## src/rtl/pipe_hazard_ctrl.sv

```systemverilog
// Pipeline sequencing controller: arbitrates memory wait, halt drain, taken
// branch and load-use stalls into per-stage write enables for the 5-stage core.
module pipe_hazard_ctrl #(
  parameter int unsigned REG_W        = 4,
  parameter int unsigned DRAIN_CYCLES = 3,
  parameter int unsigned CNT_W        = 16
) (
  input  logic             clk,
  input  logic             rst,
  input  logic             imem_busy,
  input  logic             dmem_busy,
  input  logic             idex_memread,
  input  logic [REG_W-1:0] idex_rd,
  input  logic [REG_W-1:0] ifid_rs,
  input  logic [REG_W-1:0] ifid_rt,
  input  logic             ifid_uses_rt,
  input  logic             ifid_valid,
  input  logic             id_branch_taken,
  input  logic             id_halt,
  output logic             pc_en,
  output logic             ifid_en,
  output logic             ifid_flush,
  output logic             idex_en,
  output logic             idex_bubble,
  output logic             exmem_en,
  output logic             memwb_en,
  output logic [1:0]       state,
  output logic             halted,
  output logic [CNT_W-1:0] stall_cnt
);

  typedef enum logic [1:0] {
    RUN      = 2'd0,
    MEM_WAIT = 2'd1,
    DRAIN    = 2'd2,
    HALTED   = 2'd3
  } state_t;

  localparam int unsigned     DC_W       = (DRAIN_CYCLES > 1) ? $clog2(DRAIN_CYCLES) : 1;
  localparam logic [DC_W-1:0] DRAIN_LOAD = DC_W'(DRAIN_CYCLES - 1);

  state_t          cur_state, nxt_state;
  state_t          ret_state, nxt_ret;
  state_t          eff_state;
  logic [DC_W-1:0] drain_cnt, nxt_drain;
  logic            freeze;
  logic            hazard;

  assign state = cur_state;

  always_comb begin
    freeze = (imem_busy | dmem_busy) && (cur_state != HALTED);
    hazard = ifid_valid & idex_memread & (idex_rd != '0) &
             ((idex_rd == ifid_rs) | (ifid_uses_rt & (idex_rd == ifid_rt)));
    // Leaving MEM_WAIT applies the return state's rules in the same cycle.
    eff_state = (cur_state == MEM_WAIT) ? ret_state : cur_state;

    pc_en       = 1'b1;
    ifid_en     = 1'b1;
    ifid_flush  = 1'b0;
    idex_en     = 1'b1;
    idex_bubble = 1'b0;
    exmem_en    = 1'b1;
    memwb_en    = 1'b1;
    halted      = 1'b0;
    nxt_state   = cur_state;
    nxt_ret     = ret_state;
    nxt_drain   = drain_cnt;

    if (cur_state == HALTED) begin
      pc_en    = 1'b0;
      ifid_en  = 1'b0;
      idex_en  = 1'b0;
      exmem_en = 1'b0;
      memwb_en = 1'b0;
      halted   = 1'b1;
    end else if (freeze) begin
      pc_en     = 1'b0;
      ifid_en   = 1'b0;
      idex_en   = 1'b0;
      exmem_en  = 1'b0;
      memwb_en  = 1'b0;
      nxt_state = MEM_WAIT;
      nxt_ret   = eff_state;
    end else begin
      case (eff_state)
        DRAIN: begin
          pc_en       = 1'b0;
          ifid_flush  = 1'b1;
          idex_bubble = 1'b1;
          if (drain_cnt == '0) begin
            nxt_state = HALTED;
          end else begin
            nxt_state = DRAIN;
            nxt_drain = drain_cnt - 1'b1;
          end
        end
        default: begin
          nxt_state = RUN;
          if (hazard) begin
            pc_en       = 1'b0;
            ifid_en     = 1'b0;
            idex_bubble = 1'b1;
          end else if (id_halt & ifid_valid) begin
            pc_en      = 1'b0;
            ifid_flush = 1'b1;
            nxt_state  = DRAIN;
            nxt_drain  = DRAIN_LOAD;
          end else if (id_branch_taken & ifid_valid) begin
            ifid_flush = 1'b1;
          end
        end
      endcase
    end

    if (rst) begin
      pc_en       = 1'b1;
      ifid_en     = 1'b1;
      ifid_flush  = 1'b0;
      idex_en     = 1'b1;
      idex_bubble = 1'b0;
      exmem_en    = 1'b1;
      memwb_en    = 1'b1;
      halted      = 1'b0;
    end
  end

  always_ff @(posedge clk) begin
    if (rst) begin
      cur_state <= RUN;
      ret_state <= RUN;
      drain_cnt <= '0;
      stall_cnt <= '0;
    end else begin
      cur_state <= nxt_state;
      ret_state <= nxt_ret;
      drain_cnt <= nxt_drain;
      if (!pc_en && (cur_state != HALTED) && (stall_cnt != '1))
        stall_cnt <= stall_cnt + CNT_W'(1);
    end
  end

endmodule

```

## config.mk

```make
export PLATFORM = ihp-sg13g2
export DESIGN_NAME = pipe_hazard_ctrl
export DESIGN_NICKNAME = d
export VERILOG_FILES = /design/src/rtl/pipe_hazard_ctrl.sv
export SDC_FILE = /design/constraint.sdc
export NUM_CORES = 1
export LEC_CHECK = 0
export ABC_AREA = 1
export BUFFER_PORTS_ARGS = -buffer_cell sg13g2_buf_1
export CORE_ASPECT_RATIO = 0.9
export CORE_MARGIN = 20
export CORE_UTILIZATION = 57
export CTS_CLUSTER_DIAMETER = 50
export DETAILED_ROUTE_END_ITERATION = 6
export GPL_ROUTABILITY_DRIVEN = 0
export MAX_ROUTING_LAYER = Metal4
export PLACE_DENSITY = 0.94
export SYNTH_ARGS = -nofsm -noshare
export SYNTH_HDL_FRONTEND = slang
export SYNTH_SLANG_ARGS = --single-unit
```

## constraint.sdc

```tcl
create_clock -name clk -period 2.6 [get_ports clk]
set_input_delay 0.26 -clock clk [delete_from_list [all_inputs] [get_ports clk]]
set_output_delay 0.26 -clock clk [all_outputs]
set_load 0.02 [all_outputs]
```

==> results of run 1 <==
-- cells by family after synthesis --
| group | count (synthesis) | share of synthesized area [%] |
|---|---|---|
| buf+inv | 30 | 7.86 |
| other cells | 1 | 0.271 |
| compound gates | 23 | 8.41 |
| flops | 22 | 40.3 |
| simple gates | 100 | 34.5 |
| xor+xnor | 16 | 8.68 |
-- synthesized netlist by cell type, drive strengths merged, types with 2 or more instances --
library cell	count	share of area (%)
a21oi	14	5.4
and2	2	0.68
xnor2	15	8.1
buf	7	3.1
nand2	52	17
nor3	6	2.8
nor2b	11	4.7
o21ai	9	3.1
dfrbpq	22	40
nand2b	4	1.4
nand4	4	1.6
nand3	10	3.4
nor2	10	2.7
inv	23	4.8
-- area by class of cell --
cell class | count | share of cell area, %
flip-flops and latches | 22 | 33.5
clock inverters | 2 | 0.339
repair buffers | 53 | 12.0
tie cells | 22 | 4.97
inverters | 23 | 4.01
clock buffers | 5 | 2.26
multi-input cells | 139 | 42.9
-- per-layer routing --
| layer | routed length (um) | up-vias | GRT usage (%) |
|---|---|---|---|
| Metal1 | - | 742 | - |
| Metal2 | 3050 | 631 | 19.0 |
| Metal3 | 2100 | 43 | 8.91 |
| Metal4 | 208 | 0 | 0 |
| Metal5 | 0 | - | - |
-- final timing paths --
path / startpoint / endpoint / cells past startpoint / slack (ns)
worst max-delay path: stall_cnt[0]$_SDFFE_PP0P_ / stall_cnt[3]$_SDFFE_PP0P_ / 13 / 0.42
worst min-delay path: rst / ret_state[0]$_SDFFE_PP0P_ / 2 / 0.25
worst max register to register: stall_cnt[0]$_SDFFE_PP0P_ / stall_cnt[3]$_SDFFE_PP0P_ / 13 / 0.42
worst min register to register: ret_state[0]$_SDFFE_PP0P_ / ret_state[0]$_SDFFE_PP0P_ / 2 / 0.28
-- where the power goes --
group	switching [mW]	internal (mW)
registers	0.00896	0.476
logic	0.0716	0.0477
clock network	0.0779	0.0732
-- state kept, by name, summed over array words and instances, names as in the netlist --
register	flops
state	2
drain_cnt	2
ret_state	2
stall_cnt	16
==> out/metrics.cfg, run 1 <==
[placement]
dp.cells = 259
io_buffers = 46
dpl_cell_area_um2 = 3130
dp_slack_ns = 0.450
dp_hpwl_mm = 4.55

[synthesis]
synthFlopType = dfrbpq_1
ys_ff_latch = 22
synthesis.area_um2 = 2680
synth_cells = 192
ys_seq_area_share_pct = 40.3
avgSynthCellArea_um2 = 13.9
ys_warn_count = 1
synth_cell_types = 24

[critical_path]
cp.buffers_inverters = 2
cp_common_cell = nand2_2
cp_max_fo = 8
cp_slowest_cell = nand4_1
worst_ep_required_time_ns = 2.69
critical_path.max_stage_delay_ns = 0.28
crit_arrival_ns = 2.27
critPathTopFamily = simple AND/OR/NAND/NOR gates
worstPathCellList = nand2_2, nor3_2, nand4_1, nor3_2, nand4_1, nor3_2, nand3_1, buf_1, nand2_2, buf_1, nand2_2, nand2_2, nor2b_2
start_kind = flip-flop
end_kind = flip-flop
crit_type = flip-flop to flip-flop

[route]
vias = 1416
drtIter0Drc = 66
drc = 0
detail-route-antenna-nets = 0
wl_per_cell_um = 20.2
routed_wl_mm = 5.36
dr.pass1.iters = 4
avgViaCountPerCell = 5.32

[layout]
layout_common_cells = 53 x buf_1, 32 x nand2_1, 23 x inv_1
fin_util_pct = 73.8
areaGrowthSynthToFinish_pct = 20.1
multi_input_area_um2 = 1380
layout_commonest_cell = buf_1
insertedDiodeCount = 0
seqCellArea_um2 = 1080
nFillCells = 210
nets = 287
drive_gt1_share_pct = 15.0
final_area_um2 = 3220
final_cells = 266

[clocking]
clkTransAtPathRegs_ns = 0.04
numCtsBuffers = 5
post-cts-setup-buffer-count = 0
cts_buffer_depth = 2
cts_hold_buf = 0
htree_levels = 2
cts_sinks = 22
cts-root-buf = buf_4
clk_latency_ns = 0.20
cts-resized-gates = 0
cts_tree = done

[flow_run]
max_cap_violations = 0

[sta]
tns_ns = 0
finalCritPeriodShare_pct = 84.0
rsz0062_at_grt = false
final-max-slew-violation-count = 0
hold_slack_ns = 0.245
drv_fanout = 0
worst_clock_skew_ns = 0.00339
relSlewSlack_pct = 88.8
hold_viol = 0
fin_ws_ns = 0.417
min_period_ns = 2.18
tightestPinTransition_ns = 0.280
max_freq_mhz = 458
finalSetupViolCount = 0

[pwr]
leakage_nw = 86.3
finalPower_uw = 755
power_density_nw_per_um2 = 235
ir_drop_uv = 2530

[hold_path]
hold_class = input port to flip-flop

[floorplanning]
rows = 16
die_w_um = 112
start_util_pct = 61.5
die-area_um2 = 11800
io_pins = 47
core_area_um2 = 4350
taps = 0
dieHeight_um = 105

[global_routing]
antenna_found_initial = 0
grt_overflow = 0
grt_max_degree = 9
grt_pass1_vias = 1373
grt_usage_pct = 9.25
grt_pass1_wl_mm = 8.50

[run_status]
outcome = complete, no violations

Note: power is estimated with default switching activity, not from simulation.
==> run 2: changes to the inputs <==
--- a/config.mk
+++ b/config.mk
@@ -9,12 +9,12 @@
 export BUFFER_PORTS_ARGS = -buffer_cell sg13g2_buf_1
 export CORE_ASPECT_RATIO = 0.9
 export CORE_MARGIN = 20
-export CORE_UTILIZATION = 57
+export CORE_UTILIZATION = 53
 export CTS_CLUSTER_DIAMETER = 50
 export DETAILED_ROUTE_END_ITERATION = 6
 export GPL_ROUTABILITY_DRIVEN = 0
 export MAX_ROUTING_LAYER = Metal4
-export PLACE_DENSITY = 0.94
+export PLACE_DENSITY = 0.89
 export SYNTH_ARGS = -nofsm -noshare
 export SYNTH_HDL_FRONTEND = slang
 export SYNTH_SLANG_ARGS = --single-unit
==> constraint.sdc (replaced) <==
create_clock -name clk -period 2.25 [get_ports clk]
set_input_delay 0.225 -clock clk [delete_from_list [all_inputs] [get_ports clk]]
set_output_delay 0.225 -clock clk [all_outputs]
set_load 0.02 [all_outputs]
==> out/metrics.cfg, run 2 (synthesized netlist as in run 1, its figures left out) <==
[flow_run]
max_cap_violations = 0

[critical_path]
worstPathCellList = nand2_2, nor3_2, nand4_1, nor3_2, nand4_1, nor3_2, nand3_1, nand2_2, buf_2, nand2_2, nand2_2, nor2b_2
end_kind = flip-flop
reg2reg_from = stall_cnt[0]$_SDFFE_PP0P_
start_kind = flip-flop
reg2regPathDepth = 12
critical_path.max_stage_delay_ns = 0.26
worst-r2r-setup-slack_ns = 0.20
crit_type = flip-flop to flip-flop
cp_slowest_cell = nand4_1
cp_max_fo = 8
worst_ep_required_time_ns = 2.33
crit_arrival_ns = 2.12
cp_common_cell = nand2_2
reg2reg_to = stall_cnt[7]$_SDFFE_PP0P_

[clocking]
clk_latency_ns = 0.19
cts_tree = done
cts-resized-gates = 0
cts_hold_buf = 0
numCtsBuffers = 5
cts_sinks = 22
post-cts-setup-buffer-count = 0
cts-root-buf = buf_4
clkTransAtPathRegs_ns = 0.05
cts_buffer_depth = 2
htree_levels = 2

[sta]
rsz0062_at_grt = false
worst_clock_skew_ns = 0.00648
drv_fanout = 0
finalSetupViolCount = 0
min_period_ns = 2.05
fin_ws_ns = 0.204
tightestPinTransition_ns = 0.264
final-max-slew-violation-count = 0
tns_ns = 0
hold_viol = 0
max_freq_mhz = 489
relSlewSlack_pct = 89.5
finalCritPeriodShare_pct = 91.0

[run_status]
outcome = complete, no violations

[floorplanning]
die-area_um2 = 12300
core_area_um2 = 4780
rows = 17
start_util_pct = 56.0
taps = 0
die_w_um = 115
io_pins = 47
dieHeight_um = 107

[global_routing]
grt_max_degree = 9
antenna_found_initial = 0
grt_usage_pct = 8.61
grt_pass1_wl_mm = 8.27
grt_pass1_vias = 1344
grt_overflow = 0

[pwr]
ir_drop_uv = 2200
leakage_nw = 110
finalPower_uw = 867
clkPwrFrac_pct = 19.7
power_density_nw_per_um2 = 270
power.switching_uw = 178
switching_share_pct = 20.5
p_comb_share_pct = 15.8
internal_power_uw = 690
seqPwrFrac_pct = 64.5

[hold_path]
hold_class = input port to flip-flop
holdPathStages = 2
min_from = rst
hold_end = ret_state[0]$_SDFFE_PP0P_

[route]
vias = 1379
avgViaCountPerCell = 5.18
drtIter0Drc = 70
wl_per_cell_um = 19.8
routed_wl_mm = 5.26
detail-route-antenna-nets = 0
drc = 0
dr.pass1.iters = 4

[layout]
areaGrowthSynthToFinish_pct = 20.2
nets = 287
final_area_um2 = 3220
drive_gt1_share_pct = 15.4
top_register = stall_cnt
insertedDiodeCount = 0
final_cells = 266
layout_commonest_cell = buf_1
largest_reg_flops = 16
layout_common_cells = 52 x buf_1, 32 x nand2_1, 23 x inv_1

[placement]
io_buffers = 46
dp_slack_ns = 0.253
dpl_cell_area_um2 = 3130
dp.cells = 259
dp_hpwl_mm = 4.44

[run 2: cell count changes in the layout (fill, tap and decap cells not counted)]
cell   delta
buf_1     -1
buf_2     +1
[run 2: metrics by stage]
step / hold WS, ns / utilization, %
after floorplan: 0.255 / -
after global placement: 0.268 / 65.5
after detailed placement: 0.270 / 65.5
after CTS: 0.224 / 67.3
after global routing: 0.228 / 67.3
final: 0.230 / 67.3
[run 2: metal layers]
layer	vias up	GRT usage [%]	share of wire [%]	routed length (um)
Metal5	-	-	0	0
Metal4	0	0	3.2	170
Metal3	35	8.96	40	2120
Metal2	598	16.7	56	2970
Metal1	746	-	-	-
[run 2: how the worst max path moves through the flow]
stage / cells past startpoint / startpoint / end
finish: 12 / stall_cnt[0]$_SDFFE_PP0P_ / stall_cnt[7]$_SDFFE_PP0P_
global route: 12 / stall_cnt[0]$_SDFFE_PP0P_ / stall_cnt[7]$_SDFFE_PP0P_
CTS: 12 / stall_cnt[0]$_SDFFE_PP0P_ / stall_cnt[5]$_SDFFE_PP0P_
detailed placement: 12 / stall_cnt[0]$_SDFFE_PP0P_ / stall_cnt[7]$_SDFFE_PP0P_
global placement: 12 / stall_cnt[0]$_SDFFE_PP0P_ / stall_cnt[8]$_SDFFE_PP0P_
floorplan: 12 / stall_cnt[0]$_SDFFE_PP0P_ / stall_cnt[10]$_SDFFE_PP0P_
[run 2: area by class of cell]
type,instances,area (um2)
clock buffer,5,72.6
clock inverter,2,10.9
fill,257,1560
inverter,23,129
multi-input combinational,139,1380
sequential,22,1080
tie,22,160
timing repair buffer,53,386
[run 2: power groups by stage]
| stage | clock network [mW] | logic, mW | registers (mW) |
|---|---|---|---|
| floorplan | 0 | 0.0917 | 0.573 |
| global placement | 0 | 0.132 | 0.566 |
| detailed placement | 0 | 0.135 | 0.566 |
| CTS | 0.176 | 0.136 | 0.559 |
| global route | 0.193 | 0.152 | 0.560 |
| finish | 0.171 | 0.137 | 0.560 |
[run 2: worst max-delay path: cells and delay by family (launching register included)]
family                 cells  cell delay [ns]
DFF                        1             0.25
and+or+nand+nor           11             1.50
buffers and inverters      1             0.18
==> run 3: changes to the inputs <==
--- a/config.mk
+++ b/config.mk
@@ -15,6 +15,7 @@
 export GPL_ROUTABILITY_DRIVEN = 0
 export MAX_ROUTING_LAYER = Metal4
 export PLACE_DENSITY = 0.89
+export REMOVE_ABC_BUFFERS = 1
 export SYNTH_ARGS = -nofsm -noshare
 export SYNTH_HDL_FRONTEND = slang
 export SYNTH_SLANG_ARGS = --single-unit
==> out/metrics.cfg, run 3 (synthesized netlist as in run 1, its figures left out) <==
[route]
avgViaCountPerCell = 4.91
vias = 1307
dr.pass1.iters = 4
wl_per_cell_um = 18.0
drc = 0
drtIter0Drc = 70
detail-route-antenna-nets = 0
routed_wl_mm = 4.79

[clocking]
cts_hold_buf = 0
cts_sinks = 22
htree_levels = 2
clk_latency_ns = 0.19
clkTransAtPathRegs_ns = 0.04
cts-root-buf = buf_4
cts_tree = done
post-cts-setup-buffer-count = 0
numCtsBuffers = 5
cts_buffer_depth = 2
cts-resized-gates = 0

[hold_path]
min_from = ret_state[0]$_SDFFE_PP0P_
hold_class = flip-flop to flip-flop
holdPathStages = 2
hold_end = ret_state[0]$_SDFFE_PP0P_

[layout]
multi_input_area_um2 = 1380
areaGrowthSynthToFinish_pct = 20.3
insertedDiodeCount = 0
largest_reg_flops = 16
nFillCells = 256
seqCellArea_um2 = 1080
layout_commonest_cell = buf_1
layout_common_cells = 51 x buf_1, 32 x nand2_1, 23 x inv_1
final_cells = 266
top_register = stall_cnt
fin_util_pct = 67.3
drive_gt1_share_pct = 15.8
nets = 287

[critical_path]
cp_slowest_cell = nand4_1
critical_path.max_stage_delay_ns = 0.26
crit_arrival_ns = 2.07
crit_type = flip-flop to flip-flop
cp_max_fo = 8
cp_common_cell = nand2_2
start_kind = flip-flop
worst_ep_required_time_ns = 2.33
worst-r2r-setup-slack_ns = 0.26
end_kind = flip-flop
reg2reg_to = stall_cnt[8]$_SDFFE_PP0P_
worstPathCellList = nand2_2, nor3_2, nand4_1, nor3_2, nand4_1, nor3_2, nand3_1, nand2_2, buf_2, nand2_2, nand2_2, nor2b_2
reg2regPathDepth = 12
reg2reg_from = stall_cnt[0]$_SDFFE_PP0P_

[floorplanning]
dieHeight_um = 107
rows = 17
die_w_um = 115
core_area_um2 = 4780
io_pins = 47
start_util_pct = 56.0
die-area_um2 = 12300
taps = 0

[flow_run]
max_cap_violations = 0

[sta]
tightestPinTransition_ns = 0.255
min_period_ns = 1.99
final-max-slew-violation-count = 0
tns_ns = 0
fin_ws_ns = 0.259
rsz0062_at_grt = false
hold_viol = 0
drv_fanout = 0
finalSetupViolCount = 0
relSlewSlack_pct = 89.8
worst_clock_skew_ns = 0.00425
finalCritPeriodShare_pct = 88.5
max_freq_mhz = 502

[global_routing]
grt_pass1_vias = 1341
grt_usage_pct = 8.07
antenna_found_initial = 0
grt_pass1_wl_mm = 7.81
grt_max_degree = 9
grt_overflow = 0

[pwr]
power_density_nw_per_um2 = 268
ir_drop_uv = 1450
leakage_nw = 109

[placement]
dp_hpwl_mm = 4.06
io_buffers = 46
dp_slack_ns = 0.302
dp.cells = 259

[run_status]
outcome = complete, no violations

[run 3: worst max-delay path, delay by kind of cell, from the launching register on]
kind / cells / cell delay, ns
buffers and inverters: 1 / 0.17
flip-flops: 1 / 0.24
AND/OR/NAND/NOR: 11 / 1.46
[run 3: worst max-delay path by stage]
stage,start,end,slack (ns),cells after the start
2_1_floorplan,stall_cnt[0]$_SDFFE_PP0P_,stall_cnt[2]$_SDFFE_PP0P_,0.38,11
3_3_place_gp,stall_cnt[0]$_SDFFE_PP0P_,stall_cnt[5]$_SDFFE_PP0P_,0.44,12
3_5_place_dp,stall_cnt[0]$_SDFFE_PP0P_,stall_cnt[8]$_SDFFE_PP0P_,0.30,12
4_1_cts,stall_cnt[0]$_SDFFE_PP0P_,stall_cnt[8]$_SDFFE_PP0P_,0.28,12
5_1_grt,stall_cnt[0]$_SDFFE_PP0P_,stall_cnt[8]$_SDFFE_PP0P_,0.12,12
6_report,stall_cnt[0]$_SDFFE_PP0P_,stall_cnt[8]$_SDFFE_PP0P_,0.26,12
[run 3: area by class of cell]
cell class	instances	share of cell area, %
inverter	23	4.00
clock buffer	5	2.25
clock inverter	2	0.338
sequential	22	33.5
tie	22	4.96
multi-input combinational	139	42.9
timing repair buffer	53	12.1
[run 3: where the power goes]
part	switching (mW)	internal (mW)
registers	0.00960	0.550
logic	0.0782	0.0556
clock network	0.0854	0.0845
total	0.173	0.690
[run 3: stage by stage]
step                      area (um2)  power, mW  hold WS (ns)
final                           3220      0.863         0.293
after global routing            3220      0.903         0.305
after CTS                       3220      0.869         0.292
after detailed placement        3140      0.700         0.282
after global placement          3140      0.697         0.268
after floorplan                 2750      0.658         0.252
[run 3: routing by layer]
layer	track usage, %	wire length [um]
Metal4	0	82
Metal2	16.6	2960
Metal5	-	0
Metal3	7.72	1750
